===== src/rtl/addsub_nibble_serial_16b.sv =====
// addsub_nibble_serial_16b
// Multi-cycle WIDTH-bit adder/subtractor built around one SLICE-bit add/sub
// slice. Operands are accepted through a valid/ready handshake. One slice is
// resolved per cycle, with the carry held in a register between slices. The
// result and its flags are presented through a second valid/ready handshake.
// Subtraction is A + ~B + 1: B is inverted per slice and the carry is seeded
// with 1.

module addsub_nibble_serial_16b #(
    parameter int WIDTH = 16,
    parameter int SLICE = 4
) (
    input  logic             clk,
    input  logic             rst_n,
    input  logic             in_valid,
    output logic             in_ready,
    input  logic [WIDTH-1:0] inA,
    input  logic [WIDTH-1:0] inB,
    input  logic             add_sub_sel,
    output logic             out_valid,
    input  logic             out_ready,
    output logic [WIDTH-1:0] out,
    output logic             c_out,
    output logic             ovf,
    output logic             zero
);

    localparam int NSLICE = WIDTH / SLICE;
    localparam int CNT_W  = (NSLICE > 1) ? $clog2(NSLICE) : 1;

    typedef enum logic [1:0] {
        ST_IDLE = 2'b00,
        ST_RUN  = 2'b01,
        ST_DONE = 2'b10
    } state_t;

    state_t             state_r;
    state_t             state_next_s;

    logic [WIDTH-1:0]   a_r;
    logic [WIDTH-1:0]   b_r;
    logic               sub_r;
    logic               carry_r;
    logic [CNT_W-1:0]   cnt_r;

    logic [WIDTH-1:0]   out_r;
    logic               c_out_r;
    logic               ovf_r;
    logic               zero_r;
    logic               in_ready_r;
    logic               out_valid_r;

    logic [SLICE-1:0]   a_slice_s;
    logic [SLICE-1:0]   b_slice_s;
    logic [SLICE:0]     slice_sum_s;
    logic [SLICE-1:0]   s_slice_s;
    logic               cy_s;
    logic               msb_cin_s;
    logic               last_slice_s;
    logic [WIDTH-1:0]   out_next_s;

    // One slice of the add/sub: select slice cnt, condition B, add with the carry.
    always_comb begin
        a_slice_s    = a_r[int'(cnt_r)*SLICE +: SLICE];
        b_slice_s    = b_r[int'(cnt_r)*SLICE +: SLICE] ^ {SLICE{sub_r}};
        slice_sum_s  = {1'b0, a_slice_s} + {1'b0, b_slice_s} + {{SLICE{1'b0}}, carry_r};
        s_slice_s    = slice_sum_s[SLICE-1:0];
        cy_s         = slice_sum_s[SLICE];
        // The carry into the slice's top bit is recovered from that bit's sum:
        // s = a ^ b ^ cin.
        msb_cin_s    = a_slice_s[SLICE-1] ^ b_slice_s[SLICE-1] ^ s_slice_s[SLICE-1];
        out_next_s   = out_r;
        out_next_s[int'(cnt_r)*SLICE +: SLICE] = s_slice_s;
        last_slice_s = (cnt_r == CNT_W'(NSLICE - 1));
    end

    // Next-state logic for the IDLE -> RUN -> DONE operation sequence.
    always_comb begin
        state_next_s = state_r;
        case (state_r)
            ST_IDLE: begin
                if (in_valid) begin
                    state_next_s = ST_RUN;
                end else begin
                    state_next_s = ST_IDLE;
                end
            end
            ST_RUN: begin
                if (last_slice_s) begin
                    state_next_s = ST_DONE;
                end else begin
                    state_next_s = ST_RUN;
                end
            end
            ST_DONE: begin
                if (out_ready) begin
                    state_next_s = ST_IDLE;
                end else begin
                    state_next_s = ST_DONE;
                end
            end
            default: begin
                state_next_s = ST_IDLE;
            end
        endcase
    end

    // State register.
    always_ff @(posedge clk or negedge rst_n) begin
        if (!rst_n) begin
            state_r <= ST_IDLE;
        end else begin
            state_r <= state_next_s;
        end
    end

    // Registered handshake outputs, derived from the state being entered.
    always_ff @(posedge clk or negedge rst_n) begin
        if (!rst_n) begin
            in_ready_r  <= 1'b1;
            out_valid_r <= 1'b0;
        end else begin
            in_ready_r  <= (state_next_s == ST_IDLE);
            out_valid_r <= (state_next_s == ST_DONE);
        end
    end

    // Operand capture, per-slice accumulation and final flag capture.
    always_ff @(posedge clk or negedge rst_n) begin
        if (!rst_n) begin
            a_r     <= {WIDTH{1'b0}};
            b_r     <= {WIDTH{1'b0}};
            sub_r   <= 1'b0;
            carry_r <= 1'b0;
            cnt_r   <= {CNT_W{1'b0}};
            out_r   <= {WIDTH{1'b0}};
            c_out_r <= 1'b0;
            ovf_r   <= 1'b0;
            zero_r  <= 1'b0;
        end else begin
            case (state_r)
                ST_IDLE: begin
                    if (in_valid) begin
                        a_r     <= inA;
                        b_r     <= inB;
                        sub_r   <= add_sub_sel;
                        carry_r <= add_sub_sel;
                        cnt_r   <= {CNT_W{1'b0}};
                    end
                end
                ST_RUN: begin
                    out_r   <= out_next_s;
                    carry_r <= cy_s;
                    if (last_slice_s) begin
                        c_out_r <= cy_s;
                        ovf_r   <= msb_cin_s ^ cy_s;
                        zero_r  <= (out_next_s == {WIDTH{1'b0}});
                        cnt_r   <= {CNT_W{1'b0}};
                    end else begin
                        cnt_r   <= cnt_r + CNT_W'(1);
                    end
                end
                default: begin
                end
            endcase
        end
    end

    assign in_ready  = in_ready_r;
    assign out_valid = out_valid_r;
    assign out       = out_r;
    assign c_out     = c_out_r;
    assign ovf       = ovf_r;
    assign zero      = zero_r;

endmodule


===== config.mk =====
export PLATFORM = ihp-sg13g2
export DESIGN_NAME = addsub_nibble_serial_16b
export DESIGN_NICKNAME = d
export VERILOG_FILES = /design/src/rtl/addsub_nibble_serial_16b.sv
export SDC_FILE = /design/constraint.sdc
export NUM_CORES = 1
export LEC_CHECK = 0
export ABC_AREA = 1
export BUFFER_PORTS_ARGS = -buffer_cell sg13g2_buf_2
export CORE_ASPECT_RATIO = 0.8
export CORE_MARGIN = 18
export CORE_UTILIZATION = 56
export DETAILED_ROUTE_END_ITERATION = 6
export PLACE_DENSITY = 0.82
export SETUP_SLACK_MARGIN = 0.2
export SYNTH_ARGS = -nofsm -noshare
export SYNTH_HDL_FRONTEND = slang
export SYNTH_SLANG_ARGS = --single-unit

===== constraint.sdc =====
create_clock -name clk -period 1.8 [get_ports clk]
set_clock_uncertainty 0.05 [all_clocks]
set_input_delay 0 -clock clk [delete_from_list [all_inputs] [get_ports clk]]
set_output_delay 0 -clock clk [all_outputs]
set_load 0.01 [all_outputs]

Yosys cells after proc, flatten, opt, wreduce, memory -nomap -nowiden

Cells that the tools add are included.
Widths: inputs -> output; s select.

Reductions and logical operators: 7
Shift-type cells: 4
Muxes and demuxes: 10
Equal/unequal tests: 5
Add/sub/neg operators: 4
Bitwise gates (word level): 4

Operator list:

| kind                    | count |
|---|---|
| $neg 4->33              | 1 |
| $shift 4x33->16 const A | 1 |
| $shiftx 4x33->16        | 1 |
| $shiftx 16x5->4         | 2 |
| $bwmux 16               | 1 |
| $logic_not 16->1        | 1 |
| $mux 2                  | 4 |
| $eq 2x2->1 const B      | 3 |
| $pmux 2 s3              | 1 |
| $reduce_and 2->1        | 3 |
| $add 4x4->5             | 1 |
| $add 5x1->5             | 1 |
| $logic_not 2->1         | 2 |
| $pmux 2 s2              | 1 |
| $xor 4x4->4             | 1 |
| $xor 1x1->1             | 3 |
| $add 2x1->2 const B     | 1 |
| $eq 2x1->1 const B      | 1 |
| $mux 1                  | 2 |
| $ne 2x2->1 const B      | 1 |
| $pmux 1 s2              | 1 |
| $reduce_bool 2->1       | 1 |

Flip-flop bits (word level): 59
Logic and storage cells: 46
Output and inout port bits: 21

Longest topological paths before layout

Gate-level depths: netlist of run 1.

Word-level depth: 7
Depth in mapped cells: 21

Least setup slack after synthesis of run 1

OpenSTA, ideal clock, no wires.

Path type: register to register
Start point: register cnt_r[0]
End point: register zero_r (netlist: zero)
Setup time: 0.117 ns
Data arrival time: 1.410 ns
Required time: 1.633 ns
Clock period less this slack: 1.577 ns
Stages on the path, launching flop included: 19
Slack: 0.223 ns
Cells stage by stage: dfrbpq_1 -> buf_8 -> inv_4 -> nand2_2 -> o21ai_1 -> nor2_1 -> nand2_2 -> nand3_1 -> nand2_2 -> xnor2_1 -> nand2_1 -> nand2_1 -> nor2b_2 -> nand2_2 -> nor2b_2 -> nand2_1 -> nor2b_1 -> nand2_1 -> nand2_1

Longest elaborated chain between the ends: 7

RTL lines:

| item                     | RTL line | RTL |
|---|---|---|
| start: declaration       | 44       | `logic [CNT_W-1:0] cnt_r;` |
| start signal: assignment | 135      | `cnt_r <= {CNT_W{1'b0}};` |
| start signal: assignment | 148      | `cnt_r <= {CNT_W{1'b0}};` |
| start signal: assignment | 158      | `cnt_r <= {CNT_W{1'b0}};` |
| $shiftx 16x5->4          | 65       | `b_slice_s = b_r[int'(cnt_r)*SLICE +: SLICE] ^ {SLICE{sub_r}};` |
| $xor 4x4->4              | 65       |  |
| $add 4x4->5              | 66       | `slice_sum_s = {1'b0, a_slice_s} + {1'b0, b_slice_s} + {{SLICE{1'b0}}, carry_r};` |
| $add 5x1->5              | 66       |  |
| $shiftx 4x33->16         | 73       | `out_next_s[int'(cnt_r)*SLICE +: SLICE] = s_slice_s;` |
| $bwmux 16                | 73       |  |
| $logic_not 16->1         | 157      | `zero_r <= (out_next_s == {WIDTH{1'b0}});` |
| end signal: assignment   | 157      |  |
| end: declaration         | 49       | `logic zero_r;` |

Several ways; a longest one is shown, not always the timed one.
A chain may end at the register's enable or synchronous reset.

Worst setup path in the final report of run 1

Start point: register cnt_r[1]
End point: register zero_r (netlist: zero)

The elaborated chain is that of the path after synthesis.

==> out/metrics.cfg, run 1 <==
[run_status]
outcome=complete, but fails checks
violations=fanout limit, setup timing

[setup_path]
arrival_ns=2.10
startpoint=cnt_r[1]
cp-start-kind=register
crit-reg2reg-launch=cnt_r[1]
cp-end-kind=register
worstPathRequired_ns=1.96
critPathKind=reg2reg
crit_fanout=7

[global_routing]
use_metal2_pct=24.8
grt_usage_pct=9.36
grt_use_metal4_pct=0.103
grt_pass1_vias=2859
antenna_found_initial=0
top_usage_layer=Metal2
metal3_usage_pct=13.9
overflow=0
grt_pass1_wl_mm=18.6
grt_max_degree=17

[yosys]
ys_seq_area_share_pct=53.6
yosysTopAreaCell=dfrbpq_1
postSynthCellCount=317
ys_ff_latch=58
synth_simple_gate_area_share_pct=22.5
synth_top_area_share_pct=53.6
synth_area_leaders=dfrbpq_1, mux2_1, nand2_1
ys_types=26
synthMuxAreaShare_pct=9.93
synth_nets=354
syn_area_sq_um=5300
ys.warnings.count=1
synth_comb_area_leader=simple AND/OR/NAND/NOR gates
synthXorXnorAreaFrac_pct=1.37
syn_area_per_cell_sq_um=16.7
synth_compound_area_share_pct=8.00

[die]
chipHeight_um=123
rows=22
die_area_sq_um=17800
initial_utilization_pct=58.8
ioPinCount=58
core_area_sq_um=9020
chipWidth_um=145
nWellTaps=0

[sta]
slew_headroom_pct=89.7
hold_viol=0
min_period_over_period_pct=108
fmax_ghz=0.516
fanout_violations=1
tightest_slew_ns=0.257
slew_viol_final=0
layout_min_cycle_time_ns=1.94
setup_ws_ns=-0.139
setup_viol=6
rsz0062_at_grt=true
setup_tns_ns=-0.298

[final_layout]
nFillCells=306
multi_input_area_sq_um=2320
nets=527
seqCellArea_sq_um=2840
diodes=0
drive_above_1_share_pct=25.5
syn_to_final_growth_pct=39.3

[worst_hold_path]
min-delay-path-class=in2reg
hold_start=in_valid

[detailed_routing]
wl_metal3_mm=5.13
drtIter0Drc=161
route.detailed.drc=0
wl_metal2_mm=6.54
totalWireLength_mm=12.7
viasPerCell=5.93
vias=2930
drtPass1Iterations=5
wl_metal4_um=987
detail_route.wl_per_cell_um=25.7
drtAntennaViolNets=0

[clocking]
cts_buffer_depth=2
clkTransAtPathRegs_ns=0.03
cts_tree=done
cts.sinks=58
htree_levels=4
clockRootBuffer=buf_4
numCtsBuffers=17
worstSkewPairLatency_ns=0.34

[placement]
gp_congestion=0.513
portBuffers=57
hpwl_mm=8.01

[run]
maxCapViolations=0

==> cell usage after synthesis, drive strengths merged <==
master,count
mux2,29
nand2b,9
nand2,62
nor2b,12
a21oi,25
o21ai,14
xor2,1
nor2,37
buf,10
xnor2,4
nand3,19
a22oi,6
nand3b,1
nand4,1
and2,2
inv,24
dfrbpq,58
or2,1
nor3,2
==> kinds of logic (layout without fill, tap and decap cells) <==
kind of cell / after synthesis / after routing
simple gates: 146 / 146
flops: 58 / 58
compound gates: 45 / 45
xor+xnor: 5 / 5
buf+inv: 34 / 211
mux: 29 / 29
==> per-stage QoR <==
| stage | cell area (sq um) | worst slack [ns] | hold slack (ns) | instances | utilization [%] |
|---|---|---|---|---|---|
| floorplan | 5300 | 0.223 | 0.0470 | 317 | - |
| detailed placement | 6000 | -0.0806 | 0.131 | 404 | 66.6 |
| global route | 7390 | -0.281 | 0.0910 | 494 | 81.9 |
| global placement | 6000 | 0.0267 | 0.127 | 404 | 66.6 |
| CTS | 7140 | 0.0250 | 0.0129 | 475 | 79.1 |
| finish | 7390 | -0.139 | 0.0649 | 494 | 81.9 |
==> placed cells by master, fill, tap and decap left out <==
master / n
mux2_1: 29
nor3_2: 1
a22oi_1: 6
nand2b_1: 9
inv_2: 2
nor2b_2: 3
dfrbpq_1: 56
and2_1: 2
buf_4: 1
nor2_1: 30
dfrbpq_2: 2
o21ai_1: 14
nand2_2: 21
a21oi_2: 6
nor2b_1: 9
inv_4: 1
buf_1: 63
nand4_1: 1
nand3b_1: 1
xnor2_1: 4
nand2_1: 41
nor2_2: 7
buf_2: 64
nand3_1: 19
xor2_1: 1
a21oi_1: 19
buf_8: 18
nor3_1: 1
inv_1: 27
or2_1: 1
dlygate4sd3_1: 35
==> area by class of cell <==
cell class,count,area share [%]
clock buffers,17,5.31
flip-flops and latches,58,38.5
clock inverters,6,0.442
repair buffers,164,22.4
inverters,24,1.89
multi-input cells,225,31.4
==> what timing repair did <==
action / CTS / global route
gates resized for setup: 12 / 25
setup buffers: 13 / 19
pin swaps: 12 / 24
hold endpoints to repair: 39 / 0
setup endpoints to repair: 11 / 16
hold buffers: 35 / 0
==> worst max-delay path, stage by stage, from the launching register on <==
cell,delay [ns]
dfrbpq_2,0.25
nand2_2,0.15
buf_1,0.11
o21ai_1,0.12
nor2_2,0.07
buf_2,0.09
a21oi_2,0.07
a21oi_2,0.06
o21ai_1,0.19
nand2_2,0.10
nand3_1,0.13
nand3_1,0.10
nand2_1,0.08
nand2_1,0.08
nor2b_1,0.09
nand2_1,0.07
nand2_1,0.03
==> per-layer routing <==
metal   share of wire, %  vias to the layer above
Metal5              0.27                        -
Metal4               7.8                        3
Metal3                40                      131
Metal2                52                     1347
Metal1                 -                     1449
==> state kept, by name, summed over array words and instances (netlist names) <==
signal / count
b_r: 16
zero: 1
out_valid: 1
in_ready: 1
a_r: 16
ovf: 1
sub_r: 1
carry_r: 1
state_r: 1
cnt_r: 2
out: 16
c_out: 1
==> worst paths after layout <==
check,endpoint,slack [ns],cells after the start
max,zero,-0.14,16
min in group asynchronous,a_r[11],0.20,2
min,cnt_r[1],0.06,5
min reg2reg,out[14],0.24,2
max reg2reg,zero,-0.14,16
max in group asynchronous,a_r[5],0.87,5
Power of run 1 is not shown: default switching activity piles up to over one toggle a cycle in this logic, so the estimate is an artifact.
==> inputs of run 2 (changes only) <==
- RECOVER_POWER: not set -> 25
==> run 2 against run 1 <==
Hold slack got worse by 0.0036 ns. Critical endpoint unchanged. The run still ends with fanout limit, setup timing unresolved. Global-route usage did not move. Sequential share of layout area grew 0.14 points. Highest routed layer unchanged. First-iteration DRC count decreased by 7.5%. Worst setup slack lost 0.033 ns. Core utilization decreased by 0.30 points. Cell count did not move. Critical path type unchanged. Largest cell class unchanged. Fmax decreased by 1.6%.
==> out/metrics.cfg, run 2 (same netlist as run 1, synthesis figures left out) <==
[run_status]
outcome=complete, but fails checks
violations=fanout limit, setup timing

[placement]
gp_congestion=0.513
portBuffers=57
hpwl_mm=8.01

[final_layout]
final_common_cell=buf_1
nets=527
drive_above_1_share_pct=22.5
multi_input_area_sq_um=2320
nFillCells=317
syn_to_final_growth_pct=38.8
final_cell_mix=buf_1, dfrbpq_1, buf_2
diodes=0
seqCellArea_sq_um=2840

[setup_path]
worstPathCellList=nand2_2 > buf_1 > o21ai_1 > nor2_2 > buf_2 > a21oi_2 > a21oi_2 > o21ai_1 > nand2_2 > nand3_1 > nand3_1 > nand2_1 > nand2_1 > nor2b_1 > nand2_1 > nand2_1
reg2reg_to=zero
path_common_cell=nand2_1
crit_family=simple AND/OR/NAND/NOR gates
rrSetupSlack_ns=-0.17
critPathKind=reg2reg
cp_num_buf_inv=2
worstPathRequired_ns=1.97
max_stage_delay_ns=0.25
slowest_stage=dfrbpq_2
crit_fanout=7
arrival_ns=2.14
crit-reg2reg-launch=cnt_r[1]
cp-end-kind=register
reg2reg_depth=16
cp-start-kind=register

[sta]
layout_min_cycle_time_ns=1.97
hold_viol=0
fanout_violations=1
setup_ws_ns=-0.171
fmax_ghz=0.507
slew_viol_final=0
slew_headroom_pct=90.0
tightest_slew_ns=0.252
setup_viol=7
rsz0062_at_grt=true
hold_slack_ns=0.0612
min_period_over_period_pct=110

[global_routing]
grt_max_degree=17
grt_pass1_wl_mm=18.6
grt_usage_pct=9.36
antenna_found_initial=0
grt_pass1_vias=2859
overflow=0

[die]
die_area_sq_um=17800
nWellTaps=0
chipWidth_um=145
initial_utilization_pct=58.8
chipHeight_um=123
core_area_sq_um=9020
ioPinCount=58
rows=22

[detailed_routing]
wl_metal4_mm=1.07
route.detailed.drc=0
drtPass1Iterations=4
vias=2932
drtIter0Drc=149
wl_metal3_mm=5.13
drtAntennaViolNets=0
detail_route.wl_per_cell_um=25.8
viasPerCell=5.94
totalWireLength_mm=12.7
wl_metal2_mm=6.50

[clocking]
clkTransAtPathRegs_ns=0.03
worstSkewPairLatency_ns=0.34
clockRootBuffer=buf_4
htree_levels=4
numCtsBuffers=17
cts_buffer_depth=2
cts_tree=done
cts.sinks=58

[run]
maxCapViolations=0

[worst_hold_path]
hold_start=in_valid
holdPathStages=5
worstHoldEndpoint=cnt_r[0]
min-delay-path-class=in2reg

==> run 2: cell types whose count changed in the layout (fill, tap and decap cells not counted) <==
cell   delta
buf_1    +15
buf_2    -15
==> run 2: how the worst max path moves through the flow <==
stage	start	to	slack (ns)	cells after the start
6_report	cnt_r[1]	zero	-0.17	16
5_1_grt	cnt_r[1]	zero	-0.28	16
4_1_cts	cnt_r[1]	zero	0.02	17
3_5_place_dp	cnt_r[0]	zero	-0.08	17
3_3_place_gp	cnt_r[0]	zero	0.03	17
2_1_floorplan	cnt_r[0]	zero	0.22	18
==> run 2: worst reg2reg max path: cells and delay by family, from the launching register on <==
| kind | cells | stage delay [ns] |
|---|---|---|
| and+or+nand+nor | 10 | 0.92 |
| DFF | 1 | 0.25 |
| AOI/OAI and AO/OA | 4 | 0.44 |
| buffers and inverters | 2 | 0.20 |
==> run 2: layout make-up <==
cell class,count,area share [%]
repair buffers,164,22.1
flip-flops and latches,58,38.7
clock buffers,17,5.33
inverters,24,1.90
multi-input cells,225,31.5
clock inverters,6,0.444
==> run 2: per-stage QoR <==
step | util (%) | setup slack (ns) | TNS [ns] | std cells | instance area (sq um)
after floorplan | - | 0.223 | 0 | 317 | 5300
after global placement | 66.6 | 0.0267 | 0 | 404 | 6000
after detailed placement | 66.6 | -0.0806 | -0.133 | 404 | 6000
after CTS | 79.1 | 0.0250 | 0 | 475 | 7140
after global routing | 81.6 | -0.281 | -1.37 | 494 | 7360
final | 81.6 | -0.171 | -0.408 | 494 | 7360
==> run 2: metal layers <==
layer   track usage (%)  part of all wire (%)
Metal2             24.8                    51
Metal3             13.9                    40
Metal4            0.103                   8.4
Metal5                0                  0.15
==> run 2: timing repair <==
item,4_1_cts,5_1_grt
gates cloned,0,0
hold buffers,35,0
resized for setup,12,25
pin swaps,12,24
setup buffers,13,19
endpoints found under the hold margin,39,0
endpoints found under the setup margin,11,16
Power of run 2 is left out for the same reason.
==> inputs of run 3 (changes only) <==
- ABC_AREA: 1 -> not set
- TNS_END_PERCENT: not set -> 10
==> run 3 against run 2 <==
The flow finishes with violations (fanout limit). Core utilization shrank 4.5 points. Die area grew 1.8%. Clock-buffer cell count is the same. Fmax rose by 12%. Design area shrank 0.39%. First-iteration DRC count grew 6.0%. Synthesized cell count shrank 21%. Worst setup slack improved by 0.21 ns. Sequential share of layout area is 0.15 points higher. Routed wire length decreased by 9.0%. Synthesized area grew 2.4%. Largest cell class unchanged.
==> out/metrics.cfg, run 3 <==
[sta]
slew_viol_final=0
setup_viol=0
rsz0062_at_grt=true
tightest_slew_ns=0.369
fmax_ghz=0.568
fanout_violations=1
slew_headroom_pct=85.3
layout_min_cycle_time_ns=1.76
hold_viol=0
min_period_over_period_pct=97.9
hold_slack_ns=0.139

[setup_path]
max_stage_delay_ns=0.26
crit_family=compound AO/OA/AOI/OAI gates
worstPathRequired_ns=1.95
arrival_ns=1.92
crit_fanout=6
cp-start-kind=register
critPathKind=reg2reg
cp-end-kind=register
slowest_stage=dfrbpq_2
path_common_cell=o21ai_1
worstPathCellList=buf_8 > mux4_1 > buf_2 > nor2_2 > nor2_1 > a221oi_1 > buf_2 > o21ai_1 > o21ai_1 > nand3b_1 > o21ai_1
cp_num_buf_inv=3

[final_layout]
diodes=0
fin_cells=413
fin_util_pct=77.0
final_cell_mix=dfrbpq_1, buf_1, buf_2
final_common_cell=dfrbpq_1
multi_input_area_sq_um=2460
fin_area_sq_um=7330
nets=446
seqCellArea_sq_um=2840
syn_to_final_growth_pct=35.0
drive_above_1_share_pct=19.9
nFillCells=361

[yosys]
synth_nets=287
ys_seq_area_share_pct=52.3
ys.flop_type=dfrbpq_1
synthTopCellsByCount=dfrbpq_1, mux2_1, o21ai_1, nor2_1, xnor2_1
postSynthCellCount=250
synth_area_leaders=dfrbpq_1, mux2_1, mux4_1
synth_most_common_cell=dfrbpq_1
ys.warnings.count=1
yosysTopAreaCell=dfrbpq_1
ys_types=30
ys_ff_latch=58
synth_top_area_share_pct=52.3
syn_area_sq_um=5430
syn_area_per_cell_sq_um=21.7

[clocking]
cts_buffer_depth=2
cts.sinks=58
cts_tree=done
numCtsBuffers=17
worstSkewPairLatency_ns=0.33
clockRootBuffer=buf_4
clkTransAtPathRegs_ns=0.03
htree_levels=4

[global_routing]
grt_max_degree=17
antenna_found_initial=0
grt_usage_pct=9.01
grt_pass1_vias=2655
grt_pass1_wl_mm=18.1
overflow=0

[detailed_routing]
route.detailed.drc=0
detail_route.wl_per_cell_um=28.0
vias=2540
drtPass1Iterations=4
viasPerCell=6.15
totalWireLength_mm=11.6
top_layer=Metal5
drtAntennaViolNets=0
wl_metal4_um=574
wl_metal2_mm=6.40
drtIter0Drc=158
wl_metal3_mm=4.59

[die]
ioPinCount=58
initial_utilization_pct=57.1
rows=23
chipHeight_um=124
core_area_sq_um=9510
die_area_sq_um=18100
chipWidth_um=146
nWellTaps=0

[placement]
post_dp_cell_area_sq_um=6060
portBuffers=57
hpwl_mm=7.20
gp_congestion=0.497
dp_cells=327

[run_status]
outcome=complete, but fails checks
violations=fanout limit

[worst_hold_path]
min-delay-path-class=in2reg

[run]
maxCapViolations=0

## run 3: logic make-up after synthesis
kind of cell | share of synthesized area (%)
DFF | 52.3
AOI/OAI and AO/OA | 6.28
buffers and inverters | 2.57
xor gates and xnor gates | 4.28
muxes | 23.7
and+or+nand+nor | 10.9
## run 3: through the flow
step | setup TNS (ns) | setup WS, ns
after floorplan | 0 | 0.280
after global placement | 0 | 0.0425
after detailed placement | 0 | 0.0140
after CTS | 0 | 0.181
after global routing | -0.0238 | -0.0238
final | 0 | 0.0381
## run 3: final timing paths
check	start	end	slack, ns	cells past startpoint
worst max-delay path	cnt_r[1]	zero	0.04	11
worst min-delay path	out_ready	out_valid	0.14	3
worst max register to register	cnt_r[1]	zero	0.04	11
worst min register to register	c_out	c_out	0.25	2
max in group asynchronous	rst_n	a_r[5]	0.85	4
min in group asynchronous	rst_n	out[11]	0.30	2
## run 3: metal layers
layer   up-vias  global-route usage, %
Metal3       93                   13.2
Metal2     1170                   24.0
Metal5        -                      0
Metal4        2                  0.231
Metal1     1275                      -
## run 3: layout make-up
type	instances	share of cell area (%)
repair buffers	148	21.3
multi-input cells	177	33.5
clock buffers	17	5.35
inverters	7	0.545
clock inverters	6	0.446
flip-flops and latches	58	38.8
## run 3: what timing repair did
| action | in CTS | in global routing |
|---|---|---|
| pin swaps | 6 | 10 |
| setup endpoints to repair | 12 | 16 |
| hold buffers | 37 | 0 |
| resized for setup | 7 | 3 |
| setup buffers | 16 | 10 |
| hold endpoints to repair | 43 | 0 |
## run 3: worst register-to-register path, stage by stage (launching register included)
cell      delay, ns
dfrbpq_2       0.26
buf_8          0.11
mux4_1         0.19
buf_2          0.11
nor2_2         0.11
nor2_1         0.06
a221oi_1       0.16
buf_2          0.13
o21ai_1        0.10
o21ai_1        0.15
nand3b_1       0.12
o21ai_1        0.10
Power of run 3 is left out for the same reason.
